`src/rtl/branch_resolve_pkg.sv`:
```
// Shared types and helpers for execute-stage branch resolution and the
// direction-prediction history table.
package branch_resolve_pkg;

    typedef enum logic [1:0] {
        SNT = 2'b00,
        WNT = 2'b01,
        WT  = 2'b10,
        ST  = 2'b11
    } bht_ctr_t;

    typedef enum logic {
        IDLE    = 1'b0,
        PENDING = 1'b1
    } br_state_t;

    localparam bht_ctr_t    BHT_RESET = WNT;
    localparam logic [31:0] CTR_MAX   = 32'hFFFF_FFFF;

    // 2-bit saturating step toward the observed direction
    function automatic bht_ctr_t ctr_next(input bht_ctr_t c, input logic taken);
        if (taken)
            return (c == ST) ? ST : bht_ctr_t'(c + 2'd1);
        else
            return (c == SNT) ? SNT : bht_ctr_t'(c - 2'd1);
    endfunction

    function automatic logic [31:0] sat_inc(input logic [31:0] v);
        return (v == CTR_MAX) ? v : v + 32'd1;
    endfunction

endpackage

```
`src/rtl/branch_resolve_bht.sv`:
```
// Branch history table: 2-bit saturating counters, one combinational read
// port for fetch and one update port for resolved conditional branches.
module branch_resolve_bht
    import branch_resolve_pkg::*;
#(
    parameter int IDX_W = 6
) (
    input  logic             clk,
    input  logic             rst_n,
    input  logic [IDX_W-1:0] rd_idx,
    output bht_ctr_t         rd_ctr,
    input  logic             upd_en,
    input  logic [IDX_W-1:0] upd_idx,
    input  logic             upd_taken
);

    bht_ctr_t ctr [0:(1<<IDX_W)-1];

    // No write-to-read bypass: an aliasing read sees the pre-update value
    assign rd_ctr = ctr[rd_idx];

    always_ff @(posedge clk or negedge rst_n) begin
        if (!rst_n) begin
            for (int i = 0; i < (1 << IDX_W); i++)
                ctr[i] <= BHT_RESET;
        end else if (upd_en) begin
            ctr[upd_idx] <= ctr_next(ctr[upd_idx], upd_taken);
        end
    end

endmodule

```
`src/rtl/branch_resolve.sv`:
```
// Resolves control transfers in EX, compares against the fetch prediction and
// issues a registered redirect/flush on mispredict; owns the BHT and perf counters.
//
// state   | meaning
// IDLE    | resolving EX instructions each non-stalled valid cycle
// PENDING | redirect held for fetch; EX contents are wrong-path and ignored
module branch_resolve
    import branch_resolve_pkg::*;
#(
    parameter int BHT_IDX_W = 6
) (
    input  logic        clk,
    input  logic        rst_n,
    input  logic [31:0] pred_pc,
    output logic        pred_taken,
    input  logic        ex_valid,
    input  logic        ex_stall,
    input  logic        ex_is_br,
    input  logic        ex_is_jal,
    input  logic        ex_is_jalr,
    input  logic        ex_is_c,
    input  logic [31:0] ex_pc,
    input  logic [31:0] ex_imm,
    input  logic [31:0] ex_rs1,
    input  logic        ex_br_en,
    input  logic        ex_pred_taken,
    output logic        redirect_valid,
    output logic [31:0] redirect_pc,
    input  logic        redirect_ready,
    output logic        flush,
    output logic [31:0] br_count,
    output logic [31:0] mispred_count
);

    br_state_t   state;
    bht_ctr_t    pred_ctr;
    logic        resolve;
    logic        taken;
    logic        mispredict;
    logic [31:0] target;
    logic [31:0] fall_thru;
    logic [31:0] correct_pc;
    logic        unused_pred_pc;

    assign unused_pred_pc = ^{pred_pc[31:BHT_IDX_W+1], pred_pc[0]};

    assign resolve    = ex_valid & ~ex_stall & (state == IDLE);
    assign taken      = ex_is_br ? ex_br_en : (ex_is_jal | ex_is_jalr);
    assign target     = ex_is_jalr ? ((ex_rs1 + ex_imm) & ~32'h1) : (ex_pc + ex_imm);
    assign fall_thru  = ex_pc + (ex_is_c ? 32'd2 : 32'd4);
    assign correct_pc = taken ? target : fall_thru;
    // JALR has no BTB behind it, so fetch never had the right target
    assign mispredict = ex_is_jalr | ((ex_is_br | ex_is_jal) & (taken != ex_pred_taken));

    branch_resolve_bht #(.IDX_W(BHT_IDX_W)) u_bht (
        .clk       (clk),
        .rst_n     (rst_n),
        .rd_idx    (pred_pc[BHT_IDX_W:1]),
        .rd_ctr    (pred_ctr),
        .upd_en    (resolve & ex_is_br),
        .upd_idx   (ex_pc[BHT_IDX_W:1]),
        .upd_taken (ex_br_en)
    );

    assign pred_taken = (pred_ctr == WT) || (pred_ctr == ST);

    always_ff @(posedge clk or negedge rst_n) begin
        if (!rst_n) begin
            state          <= IDLE;
            redirect_valid <= 1'b0;
            redirect_pc    <= '0;
            flush          <= 1'b0;
            br_count       <= '0;
            mispred_count  <= '0;
        end else begin
            flush <= 1'b0;
            if (state == IDLE) begin
                if (resolve & ex_is_br)
                    br_count <= sat_inc(br_count);
                if (resolve & mispredict) begin
                    state          <= PENDING;
                    redirect_valid <= 1'b1;
                    redirect_pc    <= correct_pc;
                    flush          <= 1'b1;
                    mispred_count  <= sat_inc(mispred_count);
                end
            end else if (redirect_ready) begin
                state          <= IDLE;
                redirect_valid <= 1'b0;
            end
        end
    end

    a_ctl_onehot: assert property (@(posedge clk) disable iff (!rst_n)
        ex_valid |-> $onehot0({ex_is_br, ex_is_jal, ex_is_jalr}));

endmodule

```
`config.mk`:
```
export PLATFORM = asap7
export DESIGN_NAME = branch_resolve
export DESIGN_NICKNAME = d
export VERILOG_FILES = /design/src/rtl/branch_resolve_pkg.sv /design/src/rtl/branch_resolve_bht.sv /design/src/rtl/branch_resolve.sv
export SDC_FILE = /design/constraint.sdc
export NUM_CORES = 1
export LEC_CHECK = 0
export BUFFER_PORTS_ARGS = -buffer_cell BUFx2_ASAP7_75t_R
export CORE_MARGIN = 1.5
export CORE_UTILIZATION = 28
export CORNER = WC
export CTS_BUF_LIST = BUFx4_ASAP7_75t_R BUFx8_ASAP7_75t_R
export CTS_CLUSTER_SIZE = 12
export DETAILED_ROUTE_END_ITERATION = 8
export PLACE_DENSITY_LB_ADDON = 0.25
export SLEW_MARGIN = 20
export SYNTH_ARGS = -nofsm -noshare
export SYNTH_HDL_FRONTEND = slang
export SYNTH_SLANG_ARGS = --single-unit
```
`constraint.sdc`:
```
# times in ps, capacitances in fF
create_clock -name clk -period 580 [get_ports clk]
set_input_delay 29 -clock clk [delete_from_list [all_inputs] [get_ports clk]]
set_output_delay 29 -clock clk [all_outputs]
set_load 1 [all_outputs]
```
==> results of run 1 <==
[final timing paths]
path | start | to | slack (ps) | depth (start not counted)
max | mispred_count[7] | mispred_count[19] | -18 | 10
min | rst_n | u_bht.ctr[31] | 6 | 4
max reg2reg | mispred_count[7] | mispred_count[19] | -18 | 10
min reg2reg | redirect_pc[10] | redirect_pc[10] | 84 | 1
max in group asynchronous | rst_n | u_bht.ctr[78] | 460 | 4
min in group clk | ex_pc[22] | redirect_pc[22] | 9 | 4
[cell families after synthesis]
kind of cell | Yosys count | synth area share, %
AND/OR/NAND/NOR | 622 | 20.8
other | 1 | 0.0160
adder cells (fa/ha/maj) | 54 | 2.65
flip-flops | 227 | 31.5
XOR/XNOR | 190 | 11.2
buffers and inverters | 321 | 7.08
AO/OA/AOI/OAI | 620 | 26.8
[per-stage QoR]
stage | utilization [%] | setup TNS [ps]
CTS | 33.8 | -92.3
floorplan | - | -935
global route | 33.9 | -356
finish | 33.9 | -56.9
global placement | 32.7 | -4410
detailed placement | 32.7 | -4929
[registers in the layout, summed over array words and instances (netlist names)]
name and flops:
mispred_count 32, u_bht.ctr 128, redirect_pc 32, flush 1
state 1, br_count 32, redirect_valid 1
[metal layers]
| metal | global-route usage [%] | part of all wire [%] |
|---|---|---|
| M2 | 19.3 | 40 |
| M3 | 16.2 | 48 |
| M4 | 2.55 | 9.9 |
| M5 | 1.52 | 2.5 |
| M6 | 0 | 0 |
| M7 | 0 | 0 |
[worst max-delay path: stages (launching register included)]
cell and delay [ps]:
DFFASRHQNx1_ASAP7_75t_R 93, OR3x1_ASAP7_75t_R 56, OR5x1_ASAP7_75t_R 81, OR5x1_ASAP7_75t_R 79, OR4x1_ASAP7_75t_R 61, NAND2x1_ASAP7_75t_R 31, OR3x1_ASAP7_75t_R 35, OR3x2_ASAP7_75t_R 29
OR4x2_ASAP7_75t_R 33, OR3x1_ASAP7_75t_R 33, XNOR2x2_ASAP7_75t_R 36
[power by group through the flow]
stage          clock network (µW)  logic, µW  registers (µW)
2_1_floorplan                   0        302             395
4_1_cts                       365        436             390
3_5_place_dp                    0        432             397
5_1_grt                       380        459             393
3_3_place_gp                    0        430             396
6_report                      359        437             390
[placed cells by master (no fill, tap or decap), types with 87 or more instances in the layout]
master	count
NAND2x1_ASAP7_75t_R	92
XNOR2x2_ASAP7_75t_R	101
OR3x1_ASAP7_75t_R	103
INVx1_ASAP7_75t_R	165
XOR2x2_ASAP7_75t_R	87
BUFx2_ASAP7_75t_R	432
AND3x1_ASAP7_75t_R	142
DFFASRHQNx1_ASAP7_75t_R	227
AND2x2_ASAP7_75t_R	125
AO21x1_ASAP7_75t_R	165
OAI21x1_ASAP7_75t_R	97
TIEHIx1_ASAP7_75t_R	227
AOI21x1_ASAP7_75t_R	90
[final cells by class]
cell class,instances,area (µm²)
Sequential cell,227,86.1
Timing Repair Buffer,501,39.9
Clock inverter,6,0.408
Inverter,169,7.45
Tap cell,288,8.40
Clock buffer,51,8.27
Fill cell,4726,641
Multi-Input combinational cell,1486,168
Tie cell,227,9.93
[what timing repair did]
action | in CTS | in global routing
pin swaps | 18 | 10
endpoints found under the setup margin | 18 | 35
hold buffers | 18 | 0
setup buffers | 4 | 12
cloned | 0 | 0
endpoints found under the hold margin | 40 | 0
==> results list, run 1 <==
* Status: finished, violations left
* Violated checks: negative setup slack
* Pin count of the biggest net entering global routing: 63
* Timing-limited maximum frequency: 1670 MHz
- The total area inside the core boundary comes to 969 µm².
- Switching share of power: 32.6%
- Cell area after layout: 328 µm²
- The biggest area contributor in the post-synthesis netlist is DFFASRHQNx1_ASAP7_75t_R.
- Endpoints failing setup: 8
- For this configuration, the core starts out at a cell density of 28.2%.
- Clock tree from TritonCTS: built
- In this run the core area contains 115 standard-cell rows.
- Maxcap violations: 0
* Wirelength per Cell: 2.79 µm
- Yosys cell types: 54
- M2 wire length: 3.28 mm
- Global route total overflow: 0
- Worst min-delay path class: input port to asynchronous set/reset pin
- Max Buffers Root-to-Sink: 3
* RD Place Congestion: 0.591
- Clock-pin slew was measured on the worst setup and hold paths at 21 ps.
- Unrepaired setup endpoints after global routing: true
* Routed wire length: 8.25 mm
* Average vias per placed instance: 7.70
- After detailed placement, the total cell area comes to 317 µm².
- At the placement stage, the worst setup path has a slack of -52.9 ps.
- Final critical path time including I/O delays and setup: 598 ps
- Clock Root Buffer: BUFx8_ASAP7_75t_R
- Hold is met by 5.95 ps.
- Data arrives at the worst endpoint at 687 ps.
- Per report_power, the clock group accounts for 30.3% of the total.
- The H-tree was split into 2 levels.
* Most numerous cell in the Yosys netlist: DFFASRHQNx1_ASAP7_75t_R
* M4 routed wirelength: 814 µm
* Type of the setup path with the least slack: flip-flop to flip-flop
- Switching power of the nets: 387 µW
- Placed cell count: 2,865
- Summed over its instances, the top area cell type makes up 31.5% of the synthesized netlist area.
- I/O pin total: 238
* Leak Pwr: 3.50 µW
- Dividing total power by cell area gives a power density of 3620 nW/µm².
- Buffers inserted during clock tree synthesis total 35.
- Synth async-reset ratio: 100%
- Netlist area before placement: 273 µm²
- Post-detail-place hpwl: 6.43 mm
- Detailed-route DRC error count: 0
- Largest driver fanout on the critical path: 5
- After synthesis, the cell types taking the most area are DFFASRHQNx1_ASAP7_75t_R, XNOR2x2_ASAP7_75t_R, AO21x1_ASAP7_75t_R.
* Number of pins exceeding their max-slew limit in the final report: 0
- Die height: 34.2 µm
- Worst IR Drop VDD: 1.32 mV
- Share of the clock period used by the worst path after layout: 103%
- Dominant register cell in the synthesized netlist: DFFASRHQNx1_ASAP7_75t_R
- For the worst-skew pair, the clock arrives at the later sink with an insertion delay of 119 ps.
* Initial DRT Pass Iterations: 4
* Yosys warning count: 1
- The routed design uses 3.94 mm of M3 wire.
- The number of global-route vias before repair was 20,000.
* Die width: 34.2 µm
* Post-layout instance count excluding filler cells: 2,955
* Final worst clock skew: 8.83 ps
* Vias after detailed routing: 22,800
- Headroom to the max-slew limit came out at 37.7%.
* Crit path capture type: flip-flop
- Once routing completed, OpenROAD measured the worst setup slack at -18.4 ps.
- Synthesis handed over a netlist of 2,035 instances.
- The count of nets left with antenna violations once routing finished came out at 0.
- For this block, the initial DRC count from the detailed router was 438.
- Across every metal layer, demand over resource in global routing totals 8.11%.
- At the worst endpoint, the required time is 668 ps.
- Synthesis inferred 227 register bits.
- The number of endpoints with negative hold slack in the final report was 0.
- Transition at the pin with the smallest max-transition slack: 199 ps
- Total power for the finished layout comes to 1190 µW.
* Number of sinks driven by the clock tree: 227
- Compared with the post-synthesis result, the final layout area differs by 20.1%.
* Most instantiated cells after synthesis: DFFASRHQNx1_ASAP7_75t_R, INVx1_ASAP7_75t_R, AO21x1_ASAP7_75t_R, AND3x1_ASAP7_75t_R, AND2x2_ASAP7_75t_R
- Combinational cells account for 36.8% of the total power.
- Of the cells placed in the final design, the portion with a size suffix greater than 1 is 43.1%.
- In the final design database the tool counted 2,788 nets.
* Sequential fraction of the synthesis area: 31.5%
- A synthesized cell averages 0.134 µm².
- Cell Int Power: 796 µW
* Overall die area: 1170 µm²
- Input and output buffers added on the ports amount to 211.
* Global-route wire length before repair: 12.1 mm
- N_diodes: 0
- Fraction of power consumed by sequential logic: 32.9%
- STA classifies the critical path startpoint as a flip-flop.
(Power assumes the default switching activity.)
==> run 2, diff against run 1 <==
Settings changed: ABC_AREA set to 1.
==> run 2 against run 1 <==
Compared with the run above:
- the run now ends clean
- flip-flop and latch count unchanged
- first-iteration DRC count down 8.0%
- non-clock buffer count shrank 156
- critical endpoint is now mispred_count[14]
- largest cell class unchanged
==> results list, run 2 <==
- In this run the worst hold path is classified as input port to flip-flop.
- Switching share of power: 38.8%
- Global routing consumed, over all layers together, 7.88% of the routing resources.
- The most used flip-flop cell after synthesis is DFFASRHQNx1_ASAP7_75t_R.
* Cell Int Power: 785 µW
* Yosys top cell area share: 27.4%
- Global-route wire length before repair: 12.9 mm
- CTS placed an instance of BUFx8_ASAP7_75t_R at the clock tree root.
- Most numerous cell in the Yosys netlist: INVx1_ASAP7_75t_R
- In this run the register-to-register setup slack is 28 ps.
- Die width: 36.5 µm
- # nets final: 3,300
- The worst setup path is captured at a flip-flop.
- Worst path buffer plus inverter count: 2
* Transition at the pin with the smallest max-transition slack: 235 ps
* End of the worst hold path: redirect_pc[7]
- For this design, the sink count on the clock tree is 227.
* Unrepaired setup endpoints after global routing: true
* Design Power: 1290 µW
- Std cell rows: 123
- In the finished design, the share of the clock period the worst path needs comes to 95.2%.
* Cells along the critical path: NOR2x2 -> NAND2x1 -> OR4x2 -> NOR2x2 -> NAND2x2 -> NOR2x2 -> NAND2x2 -> NOR2x2 -> AOI21x1 -> BUFx10 -> BUFx4f -> NOR2x1 -> AO21x1
- Leaving out fill and tap cells, the most frequent cell in the layout is INVx1_ASAP7_75t_R.
* Fill cell count: 5,685
- Of the cells placed in the final design, the portion with a size suffix greater than 1 is 25.3%.
- The number of different library cells used by synthesis comes to 42.
* N_diodes: 0
- Counting cells, the worst reg-to-reg path comes to 13.
- Max reg flops: 128
- u_bht.ctr holds more flip-flops than any other register.
* Average vias per placed instance: 6.98
- The worst hold path was traced through 5 stages.
- The detail route stage leaves a number of antenna-violating nets equal to 0.
- The largest total area in the synthesized netlist belongs to DFFASRHQNx1_ASAP7_75t_R.
- For this design, the slowest cell found on the critical path is DFFASRHQNx1_ASAP7_75t_R.
- TritonCTS built the clock tree.
- Hold path startpoint: ex_pc[7]
- At the worst endpoint, the required time is 675 ps.
* Initial DRC Count: 403
- Top library cells by usage in the layout, fill and taps aside: INVx1_ASAP7_75t_R, NOR2x1_ASAP7_75t_R, AOI21x1_ASAP7_75t_R
* Worst hold slack: 11.8 ps
* Detailed-route DRC error count: 0
- Startpoint of the most critical register-to-register path: mispred_count[1]
* R2R Path End: mispred_count[14]
* Routed wire length: 8.89 mm
- Entering global routing, the biggest net connects 43 pins.
- Endpoints failing setup: 0
* Global route total overflow: 0
- Maxcap violations: 0
* Initial DRT Pass Iterations: 4
* Switching power of the nets: 499 µW
- Clk Latency, worst-skew pair: 125 ps
- Highest cell delay on the worst timing path: 106 ps
- The critical path is of the flip-flop to flip-flop type.
- STA classifies the critical path startpoint as a flip-flop.
- Timing would allow up to 1810 MHz.
- Comb pwr share: 41.9%
- TritonCTS created 35 clock buffers.
- In this run, synthesis produced a sequential element count of 227.
- Ranked by total cell area, the synthesized netlist is headed by DFFASRHQNx1_ASAP7_75t_R, AOI21x1_ASAP7_75t_R, NOR2x1_ASAP7_75t_R.
- Between clock sinks in the finished design, the worst skew comes to 11.7 ps.
* Mapped Cells: 2,652
* Wirelength per Cell: 2.55 µm
- Most prevalent standard cell on the critical path: NOR2x2_ASAP7_75t_R
- Yosys warning count: 1
- Final critical path time including I/O delays and setup: 552 ps
- Headroom to the max-slew limit came out at 26.5%.
- Summing the sequential cell areas from Yosys gives 27.4% of the chip area.
* Synth async-reset ratio: 100%
- Endpoint arrival time on the critical path: 647 ps
- Cells fill 32.3% of the core in the end.
* Overall die area: 1330 µm²
- In this run the power density over the cells is 3600 nW/µm².
- The total count of max-transition violations in the final report is 0.
- Input and output buffers added on the ports amount to 211.
- The analysis attributes to cell leakage a power of 3.60 µW.
- Clock network fraction of total power: 29.6%
* Die height: 36.5 µm
- CTS clk-pin slew, worst paths: 24 ps
- Grouping stages by cell kind, the critical path spends the most delay in simple AND/OR/NAND/NOR gates.
- Synthesis-to-layout area growth: 14.2%
- Core area: 1110 µm²
* RD Place Congestion: 0.571
- Vias after detailed routing: 24,400
- Along the worst path, the maximum fanout reaches 25.
- Post-detail-place hpwl: 6.99 mm
- In this run, flip-flops and latches consume 28.4% of the power.
* Number of global-route vias before repair: 21,700
- I/O pin total: 238
* Worst IR Drop VDD: 1.29 mV
- The number of endpoints with negative hold slack in the final report came to 0.
- Netlist area before placement: 314 µm²
- Status: finished clean
- In this run the number of H-tree levels came out at 2.
- The clock passes through at most 3 buffers.
* Post-Syn Area per Cell: 0.118 µm²
- Effective utilization at floorplan: 28.3%
* Most instantiated cells after synthesis: INVx1_ASAP7_75t_R, NOR2x1_ASAP7_75t_R, AOI21x1_ASAP7_75t_R, NAND2x1_ASAP7_75t_R, DFFASRHQNx1_ASAP7_75t_R
run 2: kinds of logic after synthesis:
kind of cell,count (synthesis),share of synthesized area (%)
simple gates,990,29.2
compound gates,740,26.0
buf+inv,547,9.93
flops,227,27.4
xor+xnor,136,6.95
fa+ha+maj,11,0.507
other cells,1,0.0139
run 2: worst max path at each step:
stage,startpoint,depth (start not counted),endpoint
finish,mispred_count[1],13,mispred_count[14]
global route,u_bht.ctr[81],10,pred_taken
CTS,u_bht.ctr[81],10,pred_taken
detailed placement,ex_pc[1],14,u_bht.ctr[82]
global placement,ex_pc[1],12,u_bht.ctr[86]
floorplan,br_count[0],11,br_count[11]
run 2: area by class of cell:
class                   instances  area, µm²  area share, %
flip-flops and latches        227       86.1           24.0
inverters                     446       19.9           5.56
tie cells                     227       9.93           2.77
repair buffers                345       27.1           7.56
clock buffers                  54       8.57           2.39
well taps                     308       8.98           2.51
clock inverters                 8       1.14          0.317
multi-input cells            1877        197           54.9
run 2: through the flow:
step                setup WS [ps]  cells  area (µm²)  setup TNS [ps]
floorplan                    10.4   2878         324               0
global placement             2.13   3389         345               0
detailed placement         -0.373   3389         345          -0.373
CTS                          7.08   3486         358               0
global route                0.152   3492         358               0
finish                       27.8   3492         358               0
run 2: power by group through the flow:
| stage | logic, µW | registers [µW] | clock network, µW |
|---|---|---|---|
| floorplan | 406 | 372 | 0 |
| global placement | 536 | 372 | 0 |
| detailed placement | 537 | 372 | 0 |
| CTS | 543 | 367 | 390 |
| global route | 572 | 370 | 407 |
| finish | 540 | 366 | 382 |
run 2: metal layers:
| layer | GRT usage [%] | wire, µm |
|---|---|---|
| M7 | 0 | 0 |
| M6 | 0 | 0 |
| M5 | 2.03 | 369 |
| M4 | 1.83 | 720 |
| M3 | 15.4 | 4120 |
| M2 | 19.2 | 3680 |
run 2: tightest hold or removal path, stage by stage:
cell and delay (ps):
BUFx2_ASAP7_75t_R 23, BUFx2_ASAP7_75t_R 41, NOR2x1_ASAP7_75t_R 20, OA21x2_ASAP7_75t_R 32, OAI22x1_ASAP7_75t_R 12
run 2: timing repair:
item | 4_1_cts | 5_1_grt
setup buffers | 0 | 6
setup endpoints to repair | 0 | 11
hold endpoints to repair | 76 | 0
hold buffers | 35 | 0
==> run 3, diff against run 2 <==
Clock period 580 ps to 530 ps, I/O delays scaled along.
==> run 3 against run 2 <==
Compared with the run above:
- the flow now finishes with violations (negative setup slack)
- worst hold slack got worse by 0.10 ps
- clock skew decreased by 0.49 ps
- sequential share of layout area decreased by 0.85 points
- cell area increased by 3.7%
- power increased by 9.6%
- global-route usage about the same
- register-to-register slack got worse by 31 ps
- clock power increased by 3%
- non-clock buffer count increased by 147
- largest power group unchanged
==> results list, run 3 (synthesized netlist as in run 2, its figures left out) <==
- After detailed routing, the number of remaining DRC violations is 0.
- Of the total power, combinational logic draws 43.7%.
- The path class of the tightest hold or removal check is input port to flip-flop.
- M2 wire length: 3.75 mm
- M4 routed wirelength: 660 µm
- Crit path capture type: output port
- The critical path in this run is classified as flip-flop to output port.
- Switching share of power: 38.8%
- Number of global-route vias before repair: 22,200
- Aggregate global-route resource usage: 7.87%
- Clock tree from TritonCTS: built
- STA puts the critical path data arrival time at 517 ps.
- Sequential cells burn 28.4% of the power.
* Top library cells by usage in the layout, fill and taps aside: INVx1_ASAP7_75t_R, BUFx2_ASAP7_75t_R, NOR2x1_ASAP7_75t_R
- Initial DRT Pass Iterations: 4
* Violated checks: negative setup slack
- Timing-limited maximum frequency: 1840 MHz
* Startpoint type of the worst setup path: flip-flop
- In this run the vertical extent of the chip is 36.5 µm.
* Switching power of the nets: 548 µW
- Compared with the post-synthesis result, the final layout area differs by 18.4%.
* # H-tree levels: 2
- N_diodes: 0
* Register with the highest flop count: u_bht.ctr
- Entering global routing, the biggest net connects 53 pins.
- For this block, the via count after detailed routing is 24,800.
- The die is 36.5 µm wide.
- Number of cell instances on the worst register-to-register path: 13
* DR WL M3: 4.25 mm
- During I/O placement, the number of pins put on the boundary was 238.
- In this run the remaining antenna-violating nets after routing total 0.
* Std cell rows: 123
- The initial utilization of the core area, before any placement, comes to 28.3%.
* Average vias per placed instance: 6.83
- Final worst clock skew: 11.2 ps
- The tool flagged a number of max-cap violations equal to 0.
- In this run the tightest slew margin relative to its limit is 27.5%.
- The detailed router finished its first iteration with 303 violations.
- Unrepaired setup endpoints after global routing: true
- Internal reg-to-reg setup slack: -3 ps
* Minimum setup slack after placement: -25.2 ps
- Worst IR Drop VDD: 1.42 mV
- Detailed placement ended at an HPWL of 7.05 mm.
- Number of buffers created by CTS: 36
- Startpoint of the most critical register-to-register path: u_bht.ctr[49]
- Max reg flops: 128
- For hold timing, the worst endpoint is redirect_pc[31].
* Leak Pwr: 3.95 µW
* Required time at the endpoint of the critical path: 503 ps
* Number of port buffers: 211
* # nets final: 3,448
* RD Place Congestion: 0.586
* R2R Path End: u_bht.ctr[99]
* Final critical path time including I/O delays and setup: 544 ps
- Dividing total power by cell area gives a power density of 3800 nW/µm².
* Utilization after layout: 33.5%
- CTS clk-pin slew, worst paths: 24 ps
- The core region is 1110 µm².
* Number of pins exceeding their max-slew limit in the final report: 0
- CTS placed an instance of BUFx8_ASAP7_75t_R at the clock tree root.
* Commonest non-fill, non-tap cell in the layout: INVx1_ASAP7_75t_R
- Global-route wire length before repair: 13.0 mm
* Transition at the pin with the smallest max-transition slack: 232 ps
- In this run the most critical hold path is launched from ex_rs1[31].
- CTS saw 227 sinks.
- The floorplan step defined a die boundary enclosing 1330 µm².
* Endpoints failing setup: 25
- The total overflow left after global routing is 0.
- The worst hold path passes through 7 cells.
* Clock network fraction of total power: 27.9%
- Routed wire length: 8.95 mm
- Final worst slack: -13.8 ps
- After detailed routing, the average wire length per cell comes to 2.46 µm.
- Largest driver fanout on the critical path: 2
* Cell Int Power: 860 µW
- In the final layout, the share of cells above drive strength 1 is 28.8%.
- Count of final hold-check violations: 0
* Share of the clock period used by the worst path after layout: 103%
- Status: finished, violations left
- At the later pin of the worst-skew pair, clock insertion delay measures 127 ps.
- Counting along the longest clock path gives a buffer depth of 3.
==> run 3: cell count changes in the layout (fill, tap and decap cells not counted), sizes merged <==
| cell | previous run | this run |
|---|---|---|
| INV | 452 | 456 |
| CKINVDC | 2 | 1 |
| BUF | 399 | 541 |
==> run 3: how the worst max path moves through the flow <==
| stage | slack, ps | to | from | cells past startpoint |
|---|---|---|---|---|
| after global routing | -40 | pred_taken | u_bht.ctr[81] | 10 |
| after global placement | -25 | u_bht.ctr[96] | ex_pc[3] | 13 |
| after detailed placement | -25 | u_bht.ctr[104] | ex_pc[3] | 13 |
| after floorplan | -28 | mispred_count[0] | mispred_count[1] | 12 |
| after CTS | -25 | pred_taken | u_bht.ctr[81] | 10 |
| final | -14 | pred_taken | u_bht.ctr[81] | 10 |
==> run 3: final cells by class <==
type	instances	area, µm²
Tie cell	227	9.93
Multi-Input combinational cell	1877	197
Inverter	446	19.9
Tap cell	308	8.98
Clock buffer	49	7.92
Sequential cell	227	86.1
Timing Repair Buffer	492	40.6
Clock inverter	11	1.01
Fill cell	5726	739
==> run 3: critical path: stages (launching register included) <==
cell and delay, ps:
DFFASRHQNx1_ASAP7_75t_R 96, INVx2_ASAP7_75t_R 20, OA21x2_ASAP7_75t_R 33, OA21x2_ASAP7_75t_R 32
AO21x1_ASAP7_75t_R 39, OA21x2_ASAP7_75t_R 41, OA21x2_ASAP7_75t_R 34, OAI21x1_ASAP7_75t_R 14
AO21x1_ASAP7_75t_R 36, NAND2x1_ASAP7_75t_R 17, BUFx3_ASAP7_75t_R 27
==> run 3: power by group through the flow <==
stage / logic [µW] / clock network, µW / registers (µW)
finish: 617 / 394 / 401
global route: 653 / 418 / 404
CTS: 610 / 401 / 401
detailed placement: 600 / 0 / 407
global placement: 600 / 0 / 406
floorplan: 445 / 0 / 407
==> run 3: repair_timing <==
item | in CTS | in global routing
pin swaps | 2 | 15
hold endpoints to repair | 70 | 0
endpoints found under the setup margin | 7 | 69
setup buffers | 6 | 18
hold buffers | 45 | 0
gates cloned | 0 | 5
==> run 3: per-layer routing <==
layer  vias up  track usage [%]  share of wire (%)
M1        9545                -                  -
M3        1096             15.8                 48
M7           -                0                  0
M6           0                0                  0
M2       14000             19.2                 42
M5           0             1.71                3.2
M4         170             1.55                7.4
==> run 3: per-stage QoR <==
stage / power (µW) / TNS (ps) / hold slack (ps) / std cells / cell area [µm²]
2_1_floorplan: 852 / -516 / -16.3 / 2878 / 324
3_3_place_gp: 1010 / -2255 / 46.2 / 3505 / 355
3_5_place_dp: 1010 / -2046 / 46.3 / 3505 / 355
4_1_cts: 1410 / -24.8 / 2.45 / 3614 / 368
5_1_grt: 1480 / -937 / 2.75 / 3637 / 371
6_report: 1410 / -48.9 / 11.7 / 3637 / 371
